**config.mk**
```make
export PLATFORM = ihp-sg13g2
export DESIGN_NAME = alu_param
export DESIGN_NICKNAME = d
export VERILOG_FILES = /design/src/rtl/alu_param.sv
export SDC_FILE = /design/constraint.sdc
export NUM_CORES = 1
export LEC_CHECK = 0
export BUFFER_PORTS_ARGS = -buffer_cell sg13g2_buf_2
export CAP_MARGIN = 20
export CORE_AREA = 18 18 198 201
export DETAILED_ROUTE_END_ITERATION = 10
export DIE_AREA = 0 0 216 219
export PLACE_DENSITY = 0.78
export SETUP_SLACK_MARGIN = 0.5
export SYNTH_ARGS = -nofsm -noshare
export SYNTH_HDL_FRONTEND = slang
export SYNTH_SLANG_ARGS = --single-unit
export TNS_END_PERCENT = 100
```
**constraint.sdc**
```tcl
create_clock -name clk -period 4.7 [get_ports clk]
set_input_delay 0.705 -clock clk [delete_from_list [all_inputs] [get_ports clk]]
set_output_delay 0.705 -clock clk [all_outputs]
set_load 0.03 [all_outputs]
```
**src/rtl/alu_param.sv**
```systemverilog
// Purpose: registered execute-stage ALU (logic/add/sub/shift/mul) with C/N/Z condition codes.
// Latency: single-cycle ops update on the accept edge; MUL completes WIDTH edges after accept.
// Backpressure: busy is high while MUL iterates; requests seen while busy are dropped, not queued.
//
// Ports: clk, reset (async active-low), alu_en/func/a/b request, alu_out/mul_hi result,
//        carry_flag/negative_flag/zero_flag condition codes, busy, valid (one-cycle update pulse).
module alu_param #(
  parameter int WIDTH = 16
) (
  input  logic             clk,
  input  logic             reset,
  input  logic             alu_en,
  input  logic [3:0]       func,
  input  logic [WIDTH-1:0] a,
  input  logic [WIDTH-1:0] b,
  output logic [WIDTH-1:0] alu_out,
  output logic [WIDTH-1:0] mul_hi,
  output logic             carry_flag,
  output logic             negative_flag,
  output logic             zero_flag,
  output logic             busy,
  output logic             valid
);

  localparam int SW = $clog2(WIDTH);
  localparam logic [SW-1:0] CNT_LAST = SW'(WIDTH - 1);

  localparam logic [3:0] OP_LOAD  = 4'b0001;
  localparam logic [3:0] OP_STORE = 4'b0010;
  localparam logic [3:0] OP_ADD   = 4'b0011;
  localparam logic [3:0] OP_SUB   = 4'b0100;
  localparam logic [3:0] OP_AND   = 4'b0101;
  localparam logic [3:0] OP_OR    = 4'b0110;
  localparam logic [3:0] OP_NOT   = 4'b0111;
  localparam logic [3:0] OP_INC   = 4'b1000;
  localparam logic [3:0] OP_DEC   = 4'b1001;
  localparam logic [3:0] OP_SHL   = 4'b1010;
  localparam logic [3:0] OP_SHR   = 4'b1011;
  localparam logic [3:0] OP_MUL   = 4'b1100;
  localparam logic [3:0] OP_SETC  = 4'b1101;
  localparam logic [3:0] OP_CLRC  = 4'b1110;

  typedef enum logic {S_IDLE, S_MUL} state_t;

  state_t             state_q, state_d;
  logic [SW-1:0]      cnt_q;
  logic [WIDTH-1:0]   mcand_q;
  // {partial high half, remaining multiplier bits / growing low half}
  logic [2*WIDTH-1:0] prod_q;
  logic [2*WIDTH-1:0] prod_step;
  logic [WIDTH:0]     step_sum;

  logic               accept;
  logic               is_mul;
  logic [WIDTH-1:0]   res;
  logic               c_new;
  logic               wr_res;
  logic               wr_c;
  logic [WIDTH:0]     wide;
  logic [SW-1:0]      amt;

  assign accept = alu_en && (state_q == S_IDLE);
  assign is_mul = (func == OP_MUL);
  assign busy   = (state_q == S_MUL);
  assign amt    = b[SW-1:0];

  // One shift-add step: add multiplicand into the high half when the current
  // multiplier LSB is set, then shift the whole product register right.
  assign step_sum  = {1'b0, prod_q[2*WIDTH-1:WIDTH]} + (prod_q[0] ? {1'b0, mcand_q} : '0);
  assign prod_step = {step_sum, prod_q[WIDTH-1:1]};

  // Single-cycle datapath; wide carries the extra carry/borrow/shift-out bit.
  always_comb begin
    res    = alu_out;
    c_new  = carry_flag;
    wr_res = 1'b0;
    wr_c   = 1'b0;
    wide   = '0;
    case (func)
      OP_LOAD, OP_STORE: begin res = a; wr_res = 1'b1; end
      OP_ADD: begin
        wide = {1'b0, a} + {1'b0, b};
        res = wide[WIDTH-1:0]; c_new = wide[WIDTH]; wr_res = 1'b1; wr_c = 1'b1;
      end
      OP_SUB: begin
        // Top bit of the extended difference is the borrow (a < b unsigned).
        wide = {1'b0, a} - {1'b0, b};
        res = wide[WIDTH-1:0]; c_new = wide[WIDTH]; wr_res = 1'b1; wr_c = 1'b1;
      end
      OP_AND: begin res = a & b; wr_res = 1'b1; end
      OP_OR:  begin res = a | b; wr_res = 1'b1; end
      OP_NOT: begin res = ~a;    wr_res = 1'b1; end
      OP_INC: begin
        wide = {1'b0, a} + {{WIDTH{1'b0}}, 1'b1};
        res = wide[WIDTH-1:0]; c_new = wide[WIDTH]; wr_res = 1'b1; wr_c = 1'b1;
      end
      OP_DEC: begin
        wide = {1'b0, a} - {{WIDTH{1'b0}}, 1'b1};
        res = wide[WIDTH-1:0]; c_new = wide[WIDTH]; wr_res = 1'b1; wr_c = 1'b1;
      end
      OP_SHL: begin
        // Bit WIDTH of the extended left shift is the last bit pushed out.
        wide = {1'b0, a} << amt;
        res = wide[WIDTH-1:0];
        c_new = (amt != '0) ? wide[WIDTH] : carry_flag;
        wr_res = 1'b1; wr_c = 1'b1;
      end
      OP_SHR: begin
        // Bit 0 of the extended right shift is the last bit pushed out.
        wide = {a, 1'b0} >> amt;
        res = wide[WIDTH:1];
        c_new = (amt != '0) ? wide[0] : carry_flag;
        wr_res = 1'b1; wr_c = 1'b1;
      end
      OP_SETC: begin c_new = 1'b1; wr_c = 1'b1; end
      OP_CLRC: begin c_new = 1'b0; wr_c = 1'b1; end
      default: ;  // NOP, MUL (handled by FSM), reserved
    endcase
  end

  always_comb begin
    state_d = state_q;
    case (state_q)
      S_IDLE:  if (accept && is_mul) state_d = S_MUL;
      S_MUL:   if (cnt_q == CNT_LAST) state_d = S_IDLE;
      default: state_d = S_IDLE;
    endcase
  end

  always_ff @(posedge clk or negedge reset) begin
    if (!reset) state_q <= S_IDLE;
    else        state_q <= state_d;
  end

  always_ff @(posedge clk or negedge reset) begin
    if (!reset) begin
      alu_out       <= '0;
      mul_hi        <= '0;
      carry_flag    <= 1'b0;
      negative_flag <= 1'b0;
      zero_flag     <= 1'b0;
      valid         <= 1'b0;
      cnt_q         <= '0;
      mcand_q       <= '0;
      prod_q        <= '0;
    end else begin
      valid <= 1'b0;
      if (state_q == S_IDLE) begin
        if (accept && is_mul) begin
          mcand_q <= a;
          prod_q  <= {{WIDTH{1'b0}}, b};
          cnt_q   <= '0;
        end else if (accept) begin
          if (wr_res) begin
            alu_out       <= res;
            negative_flag <= res[WIDTH-1];
            zero_flag     <= (res == '0);
          end
          if (wr_c) carry_flag <= c_new;
          valid <= wr_res | wr_c;
        end
      end else begin
        prod_q <= prod_step;
        cnt_q  <= cnt_q + SW'(1);
        if (cnt_q == CNT_LAST) begin
          // Architectural outputs change only on the final iteration.
          alu_out       <= prod_step[WIDTH-1:0];
          mul_hi        <= prod_step[2*WIDTH-1:WIDTH];
          carry_flag    <= |prod_step[2*WIDTH-1:WIDTH];
          negative_flag <= prod_step[WIDTH-1];
          zero_flag     <= (prod_step == '0);
          valid         <= 1'b1;
          cnt_q         <= '0;
        end
      end
    end
  end

endmodule

```
# Yosys cells after proc, flatten, opt, wreduce, memory -nomap -nowiden
# Index checks and enable logic that the tools add are counted.
totals:
  regBits: 89
  latch_bits: 0
  ramBits: 0
  mem_bits_ro: 0
  in_bits: 39
  output_inout_bits: 37
  word_cells: 99
  memories: 0
classes:
  addsub: 6
  multipliers: 0
  div: 0
  magnitude_cmp: 0
  eq_ne: 19
  shift: 2
  n_mux: 39
  bitwise: 5
  reduce_logical: 18
ops:
  columns: ["op", "n"]
  rows:
  - ["$pmux 16 s10", 1]
  - ["$mux 16", 6]
  - ["$mux 32", 2]
  - ["$add 16x16->17", 2]
  - ["$eq 4x4->1 const B", 8]
  - ["$logic_not 32->1", 1]
  - ["$mux 1", 25]
  - ["$add 16x1->17 const B", 1]
  - ["$shl 16x4->17", 1]
  - ["$shr 17x4->17", 1]
  - ["$sub 16x1->17 const B", 1]
  - ["$sub 16x16->17", 1]
  - ["$and 16x16->16", 1]
  - ["$eq 4x3->1 const B", 4]
  - ["$logic_not 16->1", 1]
  - ["$not 16->16", 1]
  - ["$or 16x16->16", 1]
  - ["$reduce_or 16->1", 1]
  - ["$mux 4", 3]
  - ["$reduce_or 11->1", 1]
  - ["$reduce_bool 9->1", 1]
  - ["$eq 4x2->1 const B", 2]
  - ["$pmux 1 s8", 1]
  - ["$reduce_bool 2->1", 4]
  - ["other kinds (15)", 18]

# Longest topological paths before layout
# Gate-level depths: netlist of the first run.
depth:
  ltp_word: 8
  mapped_depth: 16
  depth_no_buf: 12

# Least setup slack after synthesis of the first run
# Ideal clock, no wire load.
synth_timing:
  path_kind: "input port to flip-flop"
  startpoint: "input port b[0]"
  endpoint: "register zero_flag"
  setup_time_ns: 0.129
  t_arrival_ns: 2.444
  t_required_ns: 4.571
  path_slack_ns: 2.127
  path_stages: 13
  n_path_buf: 4
  cell_sequence: "buf_2 -> buf_4 -> buf_4 -> buf_2 -> mux4_1 -> mux2_1 -> a221oi_1 -> nand4_1 -> or4_1 -> nor4_1 -> and4_1 -> a22oi_1 -> o21ai_1"
synth_via:
  elab_chain_len: 7
  elab_cells_between_ends: 12
  cone_classes: "add/sub (2); shift (2); mux (5); bitwise (2); reduce/logical (1)"
synth_lines:
  columns: ["element", "line", "rtl"]
  rows:
  - ["start, declared", "15", "input logic [WIDTH-1:0] b,"]
  - ["$sub 16x16->17 (tied with other cells)", "87", "wide = {1'b0, a} - {1'b0, b};"]
  - ["$pmux 16 s10 *", "79", "case (func)"]
  - ["$logic_not 16->1 *", "157", "zero_flag <= (res == '0);"]
  - ["$mux 1 *", "154", "if (wr_res) begin"]
  - ["$mux 1 *", "153", "end else if (accept) begin"]
  - ["$mux 1 *", "149", "if (accept && is_mul) begin"]
  - ["$mux 1 *", "148", "if (state_q == S_IDLE) begin"]
  - ["end signal, assigned", "157", null]
  - ["end signal, assigned", "171", "zero_flag <= (prod_step == '0);"]
  - ["end, declared", "20", "output logic zero_flag,"]
# Mark *: on every way between the ends. The rest lies on a longest branch, timed or not. The select of a mux whose other input is x is not followed.
# A chain may end at the register's enable or synchronous reset.

# Worst setup path in the final report of the first run
# Ends and elaborated chain as after synthesis.

==> summary.txt, run 1 <==
Status: finished, violations left
Failing checks: max-fanout violations
CTS tree: built
GPL Wtd Cong: 0.683
Post-CTS setup buffer count: 0
Max VDD drop: 0.00321 V
Max-fanout violation count: 1
Seq. cell area: 4310 um^2
Hold buffer count at cts: 0
Core area: 32600 um^2
DRC: 0
First-pass GRT wire length: 75.4 mm
Total congestion overflow: 0
Clock Skews: 9.92 ps
# fillers: 1837
Drt first pass iters: 5
CTS Buf Count: 17
Slew Viols, Final: 0
Cell variety after synth: 36
Buf/Inv on CP: 5
Syn_area_per_cell: 12.4 um^2
CTS Root Cell: buf_8
Skew-Pair Late Insertion Delay: 300 ps
Tightest Hold Check Type: reg -> reg
Final Util: 0.608
Tap cells: 0
WL final: 49.5 mm
Initial Utilization: 0.584
Cell family with most CP delay: simple AND/OR/NAND/NOR gates
Period utilization: 0.721
Post-layout min period: 3390 ps
Cell Count, Final, Fillers Out: 1577
Fin Hold WS: 287 ps
H-tree Lvls: 4
Pwr/cell area: 200 nW/um^2
Max Fclk: 0.295 GHz
IO buf count: 75
Max_slew headroom: 0.692
Slowest-stage cell, CP: nor4_1
Cell count after synthesis: 1529
Cells after DPL: 1552
CP Capture Type: register
DIE AREA: 47300 um^2
Routed via count: 11800
Area growth syn-to-layout: 4.16%
Maximum root-to-sink buffer count: 2
WP data arrival: 3550 ps
Cell area after synthesis: 19000 um^2
Antenna violations before repair: 0
Yosys top cell by area: dfrbpq_1
CTS Sinks: 88
Final Hold Fails: 0
Area of the multi-input gates: 12600 um^2
Setup TNS: 0 ps
WP data required: 4860 ps
Yosys warning count: 1
Share of cells above drive strength 1: 0.0653
Routed len/inst: 31.4 um
Io pins: 76
CP Launch Type: input pin
Synth area leaders: dfrbpq_1 (23%), mux2_1 (9.0%), o21ai_1 (7.9%), nand2_1 (6.2%), buf_1 (5.0%)
Die Height: 219 um
Final setup fails: 0
Leakage Power: 0.885 uW
Largest net degree at the start of global routing: 17
Vias in the first global route: 10900
Seq/Total Area, Yosys: 0.227
Crit-path cells: buf_2 -> buf_1 -> buf_1 -> buf_1 -> buf_1 -> mux2_1 -> mux4_1 -> a22oi_1 -> o21ai_1 -> nor3_1 -> o21ai_1 -> nor4_1 -> nand4_1 -> nor3_1 -> and4_1 -> a22oi_1 -> o21ai_1
Die W: 216 um
Max-Cap Viols: 0
Via-to-Cell Ratio: 7.48
Top cell type's share of synthesized area: 0.227
Worst slew pin tran: 772 ps
Rows: 48
DP Wirelength: 40.5 mm
Diodes inserted: 0
Mapped Nets: 1568
WS Path Type: in -> reg
Critical Path Most Common Cell: buf_1
Unrepaired setup endpoints after global routing: no
Total track usage: 0.136
1st-iter DRT viols: 1183
Final #Nets: 1610
Largest stage delay, worst path: 340 ps
Post-CTS sizing: 0
Synth Register Bits: 88
Clock transition at path regs: 30 ps
Remaining antenna violation count: 0
Crit path max fanout: 8
## worst paths after layout
path                       slack [ps]  depth (start not counted)                endpoint              startpoint
max                              1310                         17   zero_flag$_DFFE_PN0P_                    b[0]
min reg2reg                       290                          2  mul_hi[13]$_DFFE_PN0P_  mul_hi[13]$_DFFE_PN0P_
min in group asynchronous         610                          1   mul_hi[9]$_DFFE_PN0P_                   reset
min                               290                          2  mul_hi[13]$_DFFE_PN0P_  mul_hi[13]$_DFFE_PN0P_
max in group asynchronous        3030                          5  alu_out[5]$_DFFE_PN0P_                   reset
max reg2reg                      1910                         16   zero_flag$_DFFE_PN0P_   prod_q[0]$_DFFE_PN0P_
## flip-flops by register name (all words and copies together) (netlist names)
name           flops
prod_q            32
mcand_q           16
mul_hi            16
alu_out           15
cnt_q              4
busy               1
carry_flag         1
negative_flag      1
valid              1
zero_flag          1
## routing by layer
metal / track usage / routed length [um] / up-vias
Metal1: - / - / 5537
Metal2: 0.346 / 22400 / 5419
Metal4: 0.0149 / 5820 / 27
Metal3: 0.203 / 21100 / 818
Metal5: 0 / 192 / -
## tightest hold or removal path, stage by stage (launching register included)
cell and delay (ps):
dfrbpq_1 180, nand2_1 40, o21ai_1 40
## report_power, final
group,internal [uW],total (uW),switching (uW)
logic,623,1570,947
registers,1430,1650,220
clock network,514,745,230
## final cells by class
class / count / area share
clock buffers: 17 / 0.0378
flip-flops and latches: 88 / 0.218
repair buffers: 234 / 0.0926
multi-input cells: 1172 / 0.634
clock inverters: 8 / 0.00220
inverters: 58 / 0.0162
## per-stage QoR
step / area, um^2 / setup slack (ps) / total power, uW
3_5_place_dp: 19000 / 1120 / 3190
2_1_floorplan: 19000 / 2130 / 2810
4_1_cts: 19800 / 1430 / 3950
6_report: 19800 / 1310 / 3960
5_1_grt: 19800 / 1230 / 4170
3_3_place_gp: 19000 / 1210 / 3150
## Yosys cell counts (all sizes together)
cell type / number
xnor2: 42
nand2: 162
dfrbpq: 88
a21o: 40
nand4: 30
and3: 15
xor2: 19
mux4: 11
mux2: 94
or3: 6
nand3: 64
and4: 10
a21oi: 85
or2: 15
a221oi: 50
buf: 211
nor2: 106
and2: 36
inv: 58
nor2b: 26
or4: 12
nand2b: 31
nand3b: 10
nor3: 60
a22oi: 56
o21ai: 166
nor4: 26
## cells in the final DEF (no fill, tap or decap), drive strengths merged
master	instances
nand2	162
and3	15
a21o	40
dfrbpq	88
o21ai	166
nand3	64
xnor2	42
and4	10
nor3	60
nand4	30
xor2	19
mux4	11
inv	66
a221oi	50
nand3b	10
nand2b	31
or4	12
or3	6
a21oi	85
mux2	94
nor4	26
nor2b	26
nor2	106
buf	251
a22oi	56
or2	15
and2	36
## kinds of logic after synthesis
family | share of synthesized area
compound gates | 0.217
flops | 0.227
buf+inv | 0.113
mux | 0.112
simple gates | 0.285
xor+xnor | 0.0465
(Power assumes the default switching activity.)
==> run 2, diff against run 1 <==
==> constraint.sdc (replaced) <==
create_clock -name clk -period 3.35 [get_ports clk]
set_input_delay 0.5025 -clock clk [delete_from_list [all_inputs] [get_ports clk]]
set_output_delay 0.5025 -clock clk [all_outputs]
set_load 0.03 [all_outputs]
==> run 2 against run 1 <==
- the run still ends with max-fanout violations unresolved
- critical endpoint is now negative_flag$_DFFE_PN0P_
- non-clock buffer count grew 8
- largest power group unchanged
- final cell count grew 0.51%
- total power grew 41%
- cell area grew 0.38%
- via count shrank 0.11%
- clock skew shrank 4.1 ps
- first-iteration DRC count grew 9.6%
- utilization grew 0.23 points
- highest routed layer unchanged
- critical path depth shrank 4
- count of clock-buffer cells in the layout is the same
- sequential share of layout area shrank 0.081 points
==> summary.txt, run 2 (synthesis results as in run 1) <==
Status: finished, violations left
Failing checks: max-fanout violations
Via-to-Cell Ratio: 7.44 (-0.61%)
Fin Hold WS: 286 ps (-0.861 ps)
Total track usage: 0.138 (+0.00208)
Pwr/cell area: 280 nW/um^2 (+40%)
Leakage Power: 0.887 uW (+0.21%)
Biggest regs: prod_q: 32 flops, mcand_q: 16 flops, mul_hi: 16 flops
Die W: 216 um (unchanged)
Post-DP Area: 19100 um^2 (+0.26%)
Drt first pass iters: 5 (unchanged)
Share of cells above drive strength 1: 0.0707 (+0.00535)
Final #Nets: 1618 (+0.50%)
Unrepaired setup endpoints after global routing: no
Hold buffer count at cts: 0 (unchanged)
1st-iter DRT viols: 1296 (+9.6%)
Routed via count: 11800 (-0.11%)
Clock transition at path regs: 30 ps (about the same)
Largest net degree at the start of global routing: 17 (unchanged)
Total congestion overflow: 0 (unchanged)
Slew Viols, Final: 0 (unchanged)
Skew-Pair Late Insertion Delay: 300 ps (about the same)
Tap cells: 0 (unchanged)
CTS Buf Count: 17 (unchanged)
Rows: 48 (unchanged)
Crit path max fanout: 7 (-1)
Max VDD drop: 0.00450 V (+40%)
IO buf count: 75 (unchanged)
Tightest Hold Check Type: reg -> reg
CTS Root Cell: buf_8
Initial Utilization: 0.584 (unchanged)
Vias in the first global route: 11000 (+1.3%)
Most frequent cells in the layout: o21ai_1 (166), nand2_1 (162), buf_1 (158)
Die Height: 219 um (unchanged)
Max reg flops: 32 (unchanged)
First-pass GRT wire length: 76.8 mm (+1.8%)
Setup TNS: 0 ps (unchanged)
Routed len/inst: 31.6 um (+0.82%)
# fillers: 1822 (-0.82%)
WS Path Type: in -> reg
Max_slew headroom: 0.709 (+0.0171)
WP data arrival: 2880 ps (-670 ps)
Most common cell after layout, fill and taps aside: o21ai_1
Io pins: 76 (unchanged)
Antenna violations before repair: 0 (unchanged)
Max-fanout violation count: 1 (unchanged)
Worst slew pin tran: 730 ps (-42.8 ps)
Final setup fails: 0 (unchanged)
Final Hold Fails: 0 (unchanged)
Remaining antenna violation count: 0 (unchanged)
CP Launch Type: input pin
Max-Cap Viols: 0 (unchanged)
CTS Sinks: 88 (unchanged)
Tot Pwr: 5580 uW (+41%)
GPL Wtd Cong: 0.651 (-4.7%)
Area growth syn-to-layout: 4.55%
Diodes inserted: 0 (unchanged)
Largest reg by FF count: prod_q
Maximum root-to-sink buffer count: 2 (unchanged)
Clock Skews: 5.87 ps (-4.05 ps)
WL final: 50.1 mm (+1.3%)
DP Wirelength: 41.1 mm (+1.5%)
Period utilization: 0.808
Max Fclk: 0.370 GHz
DIE AREA: 47300 um^2 (unchanged)
WP data required: 3530 ps (-1330 ps)
CTS tree: built
Final Instance Area: 19900 um^2 (+0.38%)
H-tree Lvls: 4 (unchanged)
Post-layout min period: 2710 ps
DRC: 0 (unchanged)
Core area: 32600 um^2 (unchanged)
CP Capture Type: register
run 2: what timing repair did:
action / in CTS / in global routing
setup buffers: 0 / 3
setup endpoints to repair: 0 / 1
endpoints found under the hold margin: 0 / 0
gates resized for setup: 0 / 0
run 2: critical path: stages:
cell,delay [ps]
buf_2,100
a21o_1,160
a221oi_1,370
o21ai_1,180
a221oi_1,370
nand2_1,210
a221oi_1,190
nor2b_1,130
inv_1,50
nor4_1,50
nor4_1,320
o21ai_1,120
mux2_1,120
run 2: where the power goes:
group / total [uW] / switching, uW / internal, uW
logic: 2220 / 1340 / 883
registers: 2310 / 310 / 2000
clock network: 1040 / 323 / 721
total: 5580 / 1970 / 3610
run 2: routing by layer:
| layer | track usage | wire length (um) | vias up |
|---|---|---|---|
| Metal3 | 0.204 | 21000 | 836 |
| Metal2 | 0.352 | 22900 | 5355 |
| Metal4 | 0.0147 | 5770 | 43 |
| Metal5 | 0.00232 | 509 | - |
| Metal1 | - | - | 5554 |
run 2: layout make-up:
type                    count  area [um^2]  share of cell area
multi-input cells        1172        12600               0.631
flip-flops and latches     88         4310               0.217
inverters                  58          321              0.0161
clock inverters             8         43.5             0.00219
repair buffers            242         1910              0.0960
clock buffers              17          749              0.0377
run 2: worst paths after layout:
| kind | start | slack [ps] | to | cells past startpoint |
|---|---|---|---|---|
| worst max register to register | prod_q[18]$_DFFE_PN0P_ | 790 | zero_flag$_DFFE_PN0P_ | 12 |
| min in group asynchronous | reset | 450 | mcand_q[15]$_DFFE_PN0P_ | 1 |
| max in group asynchronous | reset | 2180 | alu_out[6]$_DFFE_PN0P_ | 4 |
| worst min register to register | mul_hi[9]$_DFFE_PN0P_ | 290 | mul_hi[9]$_DFFE_PN0P_ | 2 |
| worst max-delay path | b[0] | 640 | negative_flag$_DFFE_PN0P_ | 13 |
| worst min-delay path | mul_hi[9]$_DFFE_PN0P_ | 290 | mul_hi[9]$_DFFE_PN0P_ | 2 |
run 2: metrics by stage:
step,utilization,cells,setup slack (ps)
3_3_place_gp,0.586,1557,435
5_1_grt,0.611,1585,536
3_5_place_dp,0.586,1557,394
2_1_floorplan,-,1529,979
4_1_cts,0.610,1582,697
6_report,0.611,1585,645
==> run 3, diff against run 2 <==
--- a/config.mk
+++ b/config.mk
@@ -5,12 +5,13 @@
 export SDC_FILE = /design/constraint.sdc
 export NUM_CORES = 1
 export LEC_CHECK = 0
+export ABC_AREA = 1
 export BUFFER_PORTS_ARGS = -buffer_cell sg13g2_buf_2
 export CAP_MARGIN = 20
-export CORE_AREA = 18 18 198 201
+export CORE_AREA = 18 18 179 182
 export DETAILED_ROUTE_END_ITERATION = 10
-export DIE_AREA = 0 0 216 219
-export PLACE_DENSITY = 0.78
+export DIE_AREA = 0 0 197 200
+export PLACE_DENSITY = 0.8
 export SETUP_SLACK_MARGIN = 0.5
 export SYNTH_ARGS = -nofsm -noshare
 export SYNTH_HDL_FRONTEND = slang
==> constraint.sdc (replaced) <==
create_clock -name clk -period 2.5 [get_ports clk]
set_input_delay 0.375 -clock clk [delete_from_list [all_inputs] [get_ports clk]]
set_output_delay 0.375 -clock clk [all_outputs]
set_load 0.03 [all_outputs]
==> run 3 against run 2 <==
- the flow still finishes with violations (max-fanout violations)
- via count is 13% lower
- non-clock buffer count is 56 higher
- first-iteration DRC count is 33% lower
- largest power group unchanged
==> summary.txt, run 3 <==
Clock transition at path regs: 30 ps (about the same)
Most common cell after layout, fill and taps aside: nand2_1
DP Wirelength: 32.0 mm (-22%)
Metal2 Use GR: 0.353 (+0.00118)
Int Pwr: 4440 uW (+23%)
WS Path Type: in -> reg
Post-layout min period: 2220 ps
Cell count after synthesis: 1371 (-10%)
Remaining antenna violation count: 0 (unchanged)
Core area: 26100 um^2 (-20%)
Skew-Pair Late Insertion Delay: 300 ps (about the same)
Critical Path Most Common Cell: nand2_1
Die Height: 200 um (-8.7%)
Synth Register Bits: 88 (unchanged)
Tap cells: 0 (unchanged)
CTS Buf Count: 17 (unchanged)
Fin Hold WS: 286 ps (-0.128 ps)
IO buf count: 75 (unchanged)
Unrepaired setup endpoints after global routing: yes
GR Layer Usage Metal3: 0.187 (-0.0166)
Max Fclk: 0.450 GHz
Die W: 197 um (-8.8%)
NetSw: 2200 uW (+12%)
Synth area leaders: dfrbpq_1 (28%), nand2_1 (13%), o21ai_1 (9.3%), a21oi_1 (6.5%), nor2_1 (6.3%)
H-tree Lvls: 4 (unchanged)
Largest stage delay, worst path: 130 ps (-240 ps)
Max_slew headroom: 0.882 (+0.173)
Worst setup path startpoint: func[1]
Pwr/cell area: 367 nW/um^2 (+31%)
Combinational family with the most area after synthesis: simple AND/OR/NAND/NOR gates
Total congestion overflow: 0 (unchanged)
Via-to-Cell Ratio: 6.33 (-15%)
CTS Sinks: 88 (unchanged)
Mapped Nets: 1410 (-10%)
Slew Viols, Final: 0 (unchanged)
Seq. cell area: 4310 um^2 (about the same)
Leakage Power: 0.594 uW (-33%)
Synth cell count leaders: nand2_1 (279), inv_1 (167), o21ai_1 (156)
# fillers: 1376 (-24%)
CTS tree: built
CTS Root Cell: buf_8
Max reg flops: 32 (unchanged)
Yosys top cell by area: dfrbpq_1
Simple-Gate Fraction of Synth Area: 0.380 (+0.0950)
Largest reg by FF count: prod_q
Clock Skews: 14.3 ps (+8.46 ps)
Area of the multi-input gates: 9460 um^2 (-25%)
GPL Wtd Cong: 0.582 (-11%)
Seq/Total Area, Yosys: 0.282 (+0.0557)
Final Hold Fails: 0 (unchanged)
Final #Nets: 1657 (+2.4%)
Yosys warning count: 1 (unchanged)
RR Startpoint: prod_q[0]$_DFFE_PN0P_
Syn_area_per_cell: 11.1 um^2 (-10%)
Biggest regs: prod_q: 32 flops, mcand_q: 16 flops, mul_hi: 16 flops
Failing checks: max-fanout violations
Tightest Hold Check Type: in -> async
Largest net degree at the start of global routing: 17 (unchanged)
Slowest-stage cell, CP: nor4_2
Sw Ratio: 0.331 (-0.0221)
Cell Count, Final, Fillers Out: 1624 (+2.5%)
Logic pwr share: 0.354 (-0.044)
Period utilization: 0.888
Status: finished, violations left
Routed len/inst: 24.5 um (-22%)
Hold buffer count at cts: 0 (unchanged)
Routed via count: 10300 (-13%)
Vias in the first global route: 9263 (-16%)
Cell area after synthesis: 15300 um^2 (-20%)
DIE AREA: 39400 um^2 (-17%)
WP data required: 2680 ps (-850 ps)
Xor/xnor cell area share of the yosys netlist: 0.0181 (-0.0285)
Top cell type's share of synthesized area: 0.282 (+0.0557)
Max VDD drop: 0.0143 V (+220%)
Final Util: 0.696 (+0.0850)
Complex-gate fraction of the synthesized area: 0.197 (-0.0206)
Buf/Inv on CP: 3 (+1)
Clock power share: 0.210 (+0.023)
Area growth syn-to-layout: 18.7%
WL final: 39.8 mm (-21%)
Post-synth top flop: dfrbpq_1
Worst slew pin tran: 295 ps (-435 ps)
Seq pwr share: 0.436 (+0.022)
GR Util Metal4: 0.0124 (-0.00233)
CP Capture Type: register
Total track usage: 0.133 (-0.00571)
First-pass GRT wire length: 60.4 mm (-21%)
1st-iter DRT viols: 863 (-33%)
Antenna violations before repair: 0 (unchanged)
Final setup fails: 0 (unchanged)
DRC: 0 (unchanged)
Io pins: 76 (unchanged)
Grt peak-use layer: Metal2
Cells after DPL: 1535 (-1.4%)
Max-Cap Viols: 0 (unchanged)
Most frequent cells in the layout: nand2_1 (267), buf_1 (194), inv_1 (169)
Drt first pass iters: 5 (unchanged)
Cell family with most CP delay: simple AND/OR/NAND/NOR gates
Share of cells above drive strength 1: 0.165 (+0.0944)
WP data arrival: 2400 ps (-480 ps)
CP Launch Type: input pin
Register-to-register setup slack: 290 ps (-500 ps)
Initial Utilization: 0.586 (+0.00186)
Diodes inserted: 0 (unchanged)
Cell variety after synth: 36 (unchanged)
Most common cell in the netlist: nand2_1
Tot Pwr: 6650 uW (+19%)
Max-fanout violation count: 1 (unchanged)
Rows: 43 (-10%)
Post-synthesis mux area share: 0.0107 (-0.101)
Maximum root-to-sink buffer count: 2 (unchanged)
Crit path max fanout: 5 (-2)
## run 3: changes by cell type in the layout (fill, tap and decap cells not counted), moves of 31 or more
cell	delta
a221oi_1	-38
a22oi_1	-31
buf_1	+36
inv_1	+106
mux2_1	-85
nand2_1	+105
nand2_2	+67
nor3_1	-38
## run 3: repair_timing
action                                  4_1_cts  5_1_grt
endpoints found under the setup margin       10       24
setup buffers                                48       16
gates resized for setup                      46       26
pin swaps                                    33       23
## run 3: path summary, 6_finish.rpt
path	cells past startpoint	endpoint
max	27	zero_flag$_DFFE_PN0P_
min	1	zero_flag$_DFFE_PN0P_
max reg2reg	22	zero_flag$_DFFE_PN0P_
min reg2reg	2	mul_hi[13]$_DFFE_PN0P_
max in group asynchronous	4	alu_out[5]$_DFFE_PN0P_
min in group clk	2	mul_hi[13]$_DFFE_PN0P_
## run 3: logic make-up after synthesis
family | Yosys count
and+or+nand+nor | 693
AOI/OAI and AO/OA | 314
buffers and inverters | 248
DFF | 88
xor gates and xnor gates | 19
muxes | 9
## run 3: worst register-to-register path, delay by kind of cell (launching register included)
kind / cells / stage delay, ps
simple gates: 20 / 1580
flops: 1 / 220
xor+xnor: 1 / 130
compound gates: 1 / 160
## run 3: final cells by class
cell class / instances / share of cell area
timing repair buffer: 298 / 0.140
inverter: 178 / 0.0562
sequential: 88 / 0.238
clock inverter: 8 / 0.00240
multi-input combinational: 1035 / 0.522
clock buffer: 17 / 0.0413
## run 3: routing by layer
metal | part of all wire | wire length, um
Metal3 | 0.40 | 15900
Metal5 | 0.0020 | 80
Metal2 | 0.48 | 19300
Metal4 | 0.11 | 4570
## run 3: stage by stage
| stage | setup TNS, ps | setup slack (ps) | cell area (um^2) |
|---|---|---|---|
| 2_1_floorplan | 0 | 419 | 15300 |
| 3_3_place_gp | -53.6 | -53.6 | 16500 |
| 3_5_place_dp | -73.2 | -73.2 | 16500 |
| 4_1_cts | 0 | 410 | 17900 |
| 5_1_grt | 0 | 105 | 18100 |
| 6_report | 0 | 279 | 18100 |
## run 3: power groups by stage
stage / Clock, uW / Sequential (uW) / Combinational [uW]
after floorplan: 0 / 2980 / 1380
after global placement: 0 / 2890 / 2110
after detailed placement: 0 / 2900 / 2150
after CTS: 1410 / 2890 / 2260
after global routing: 1460 / 2940 / 2590
final: 1400 / 2900 / 2350
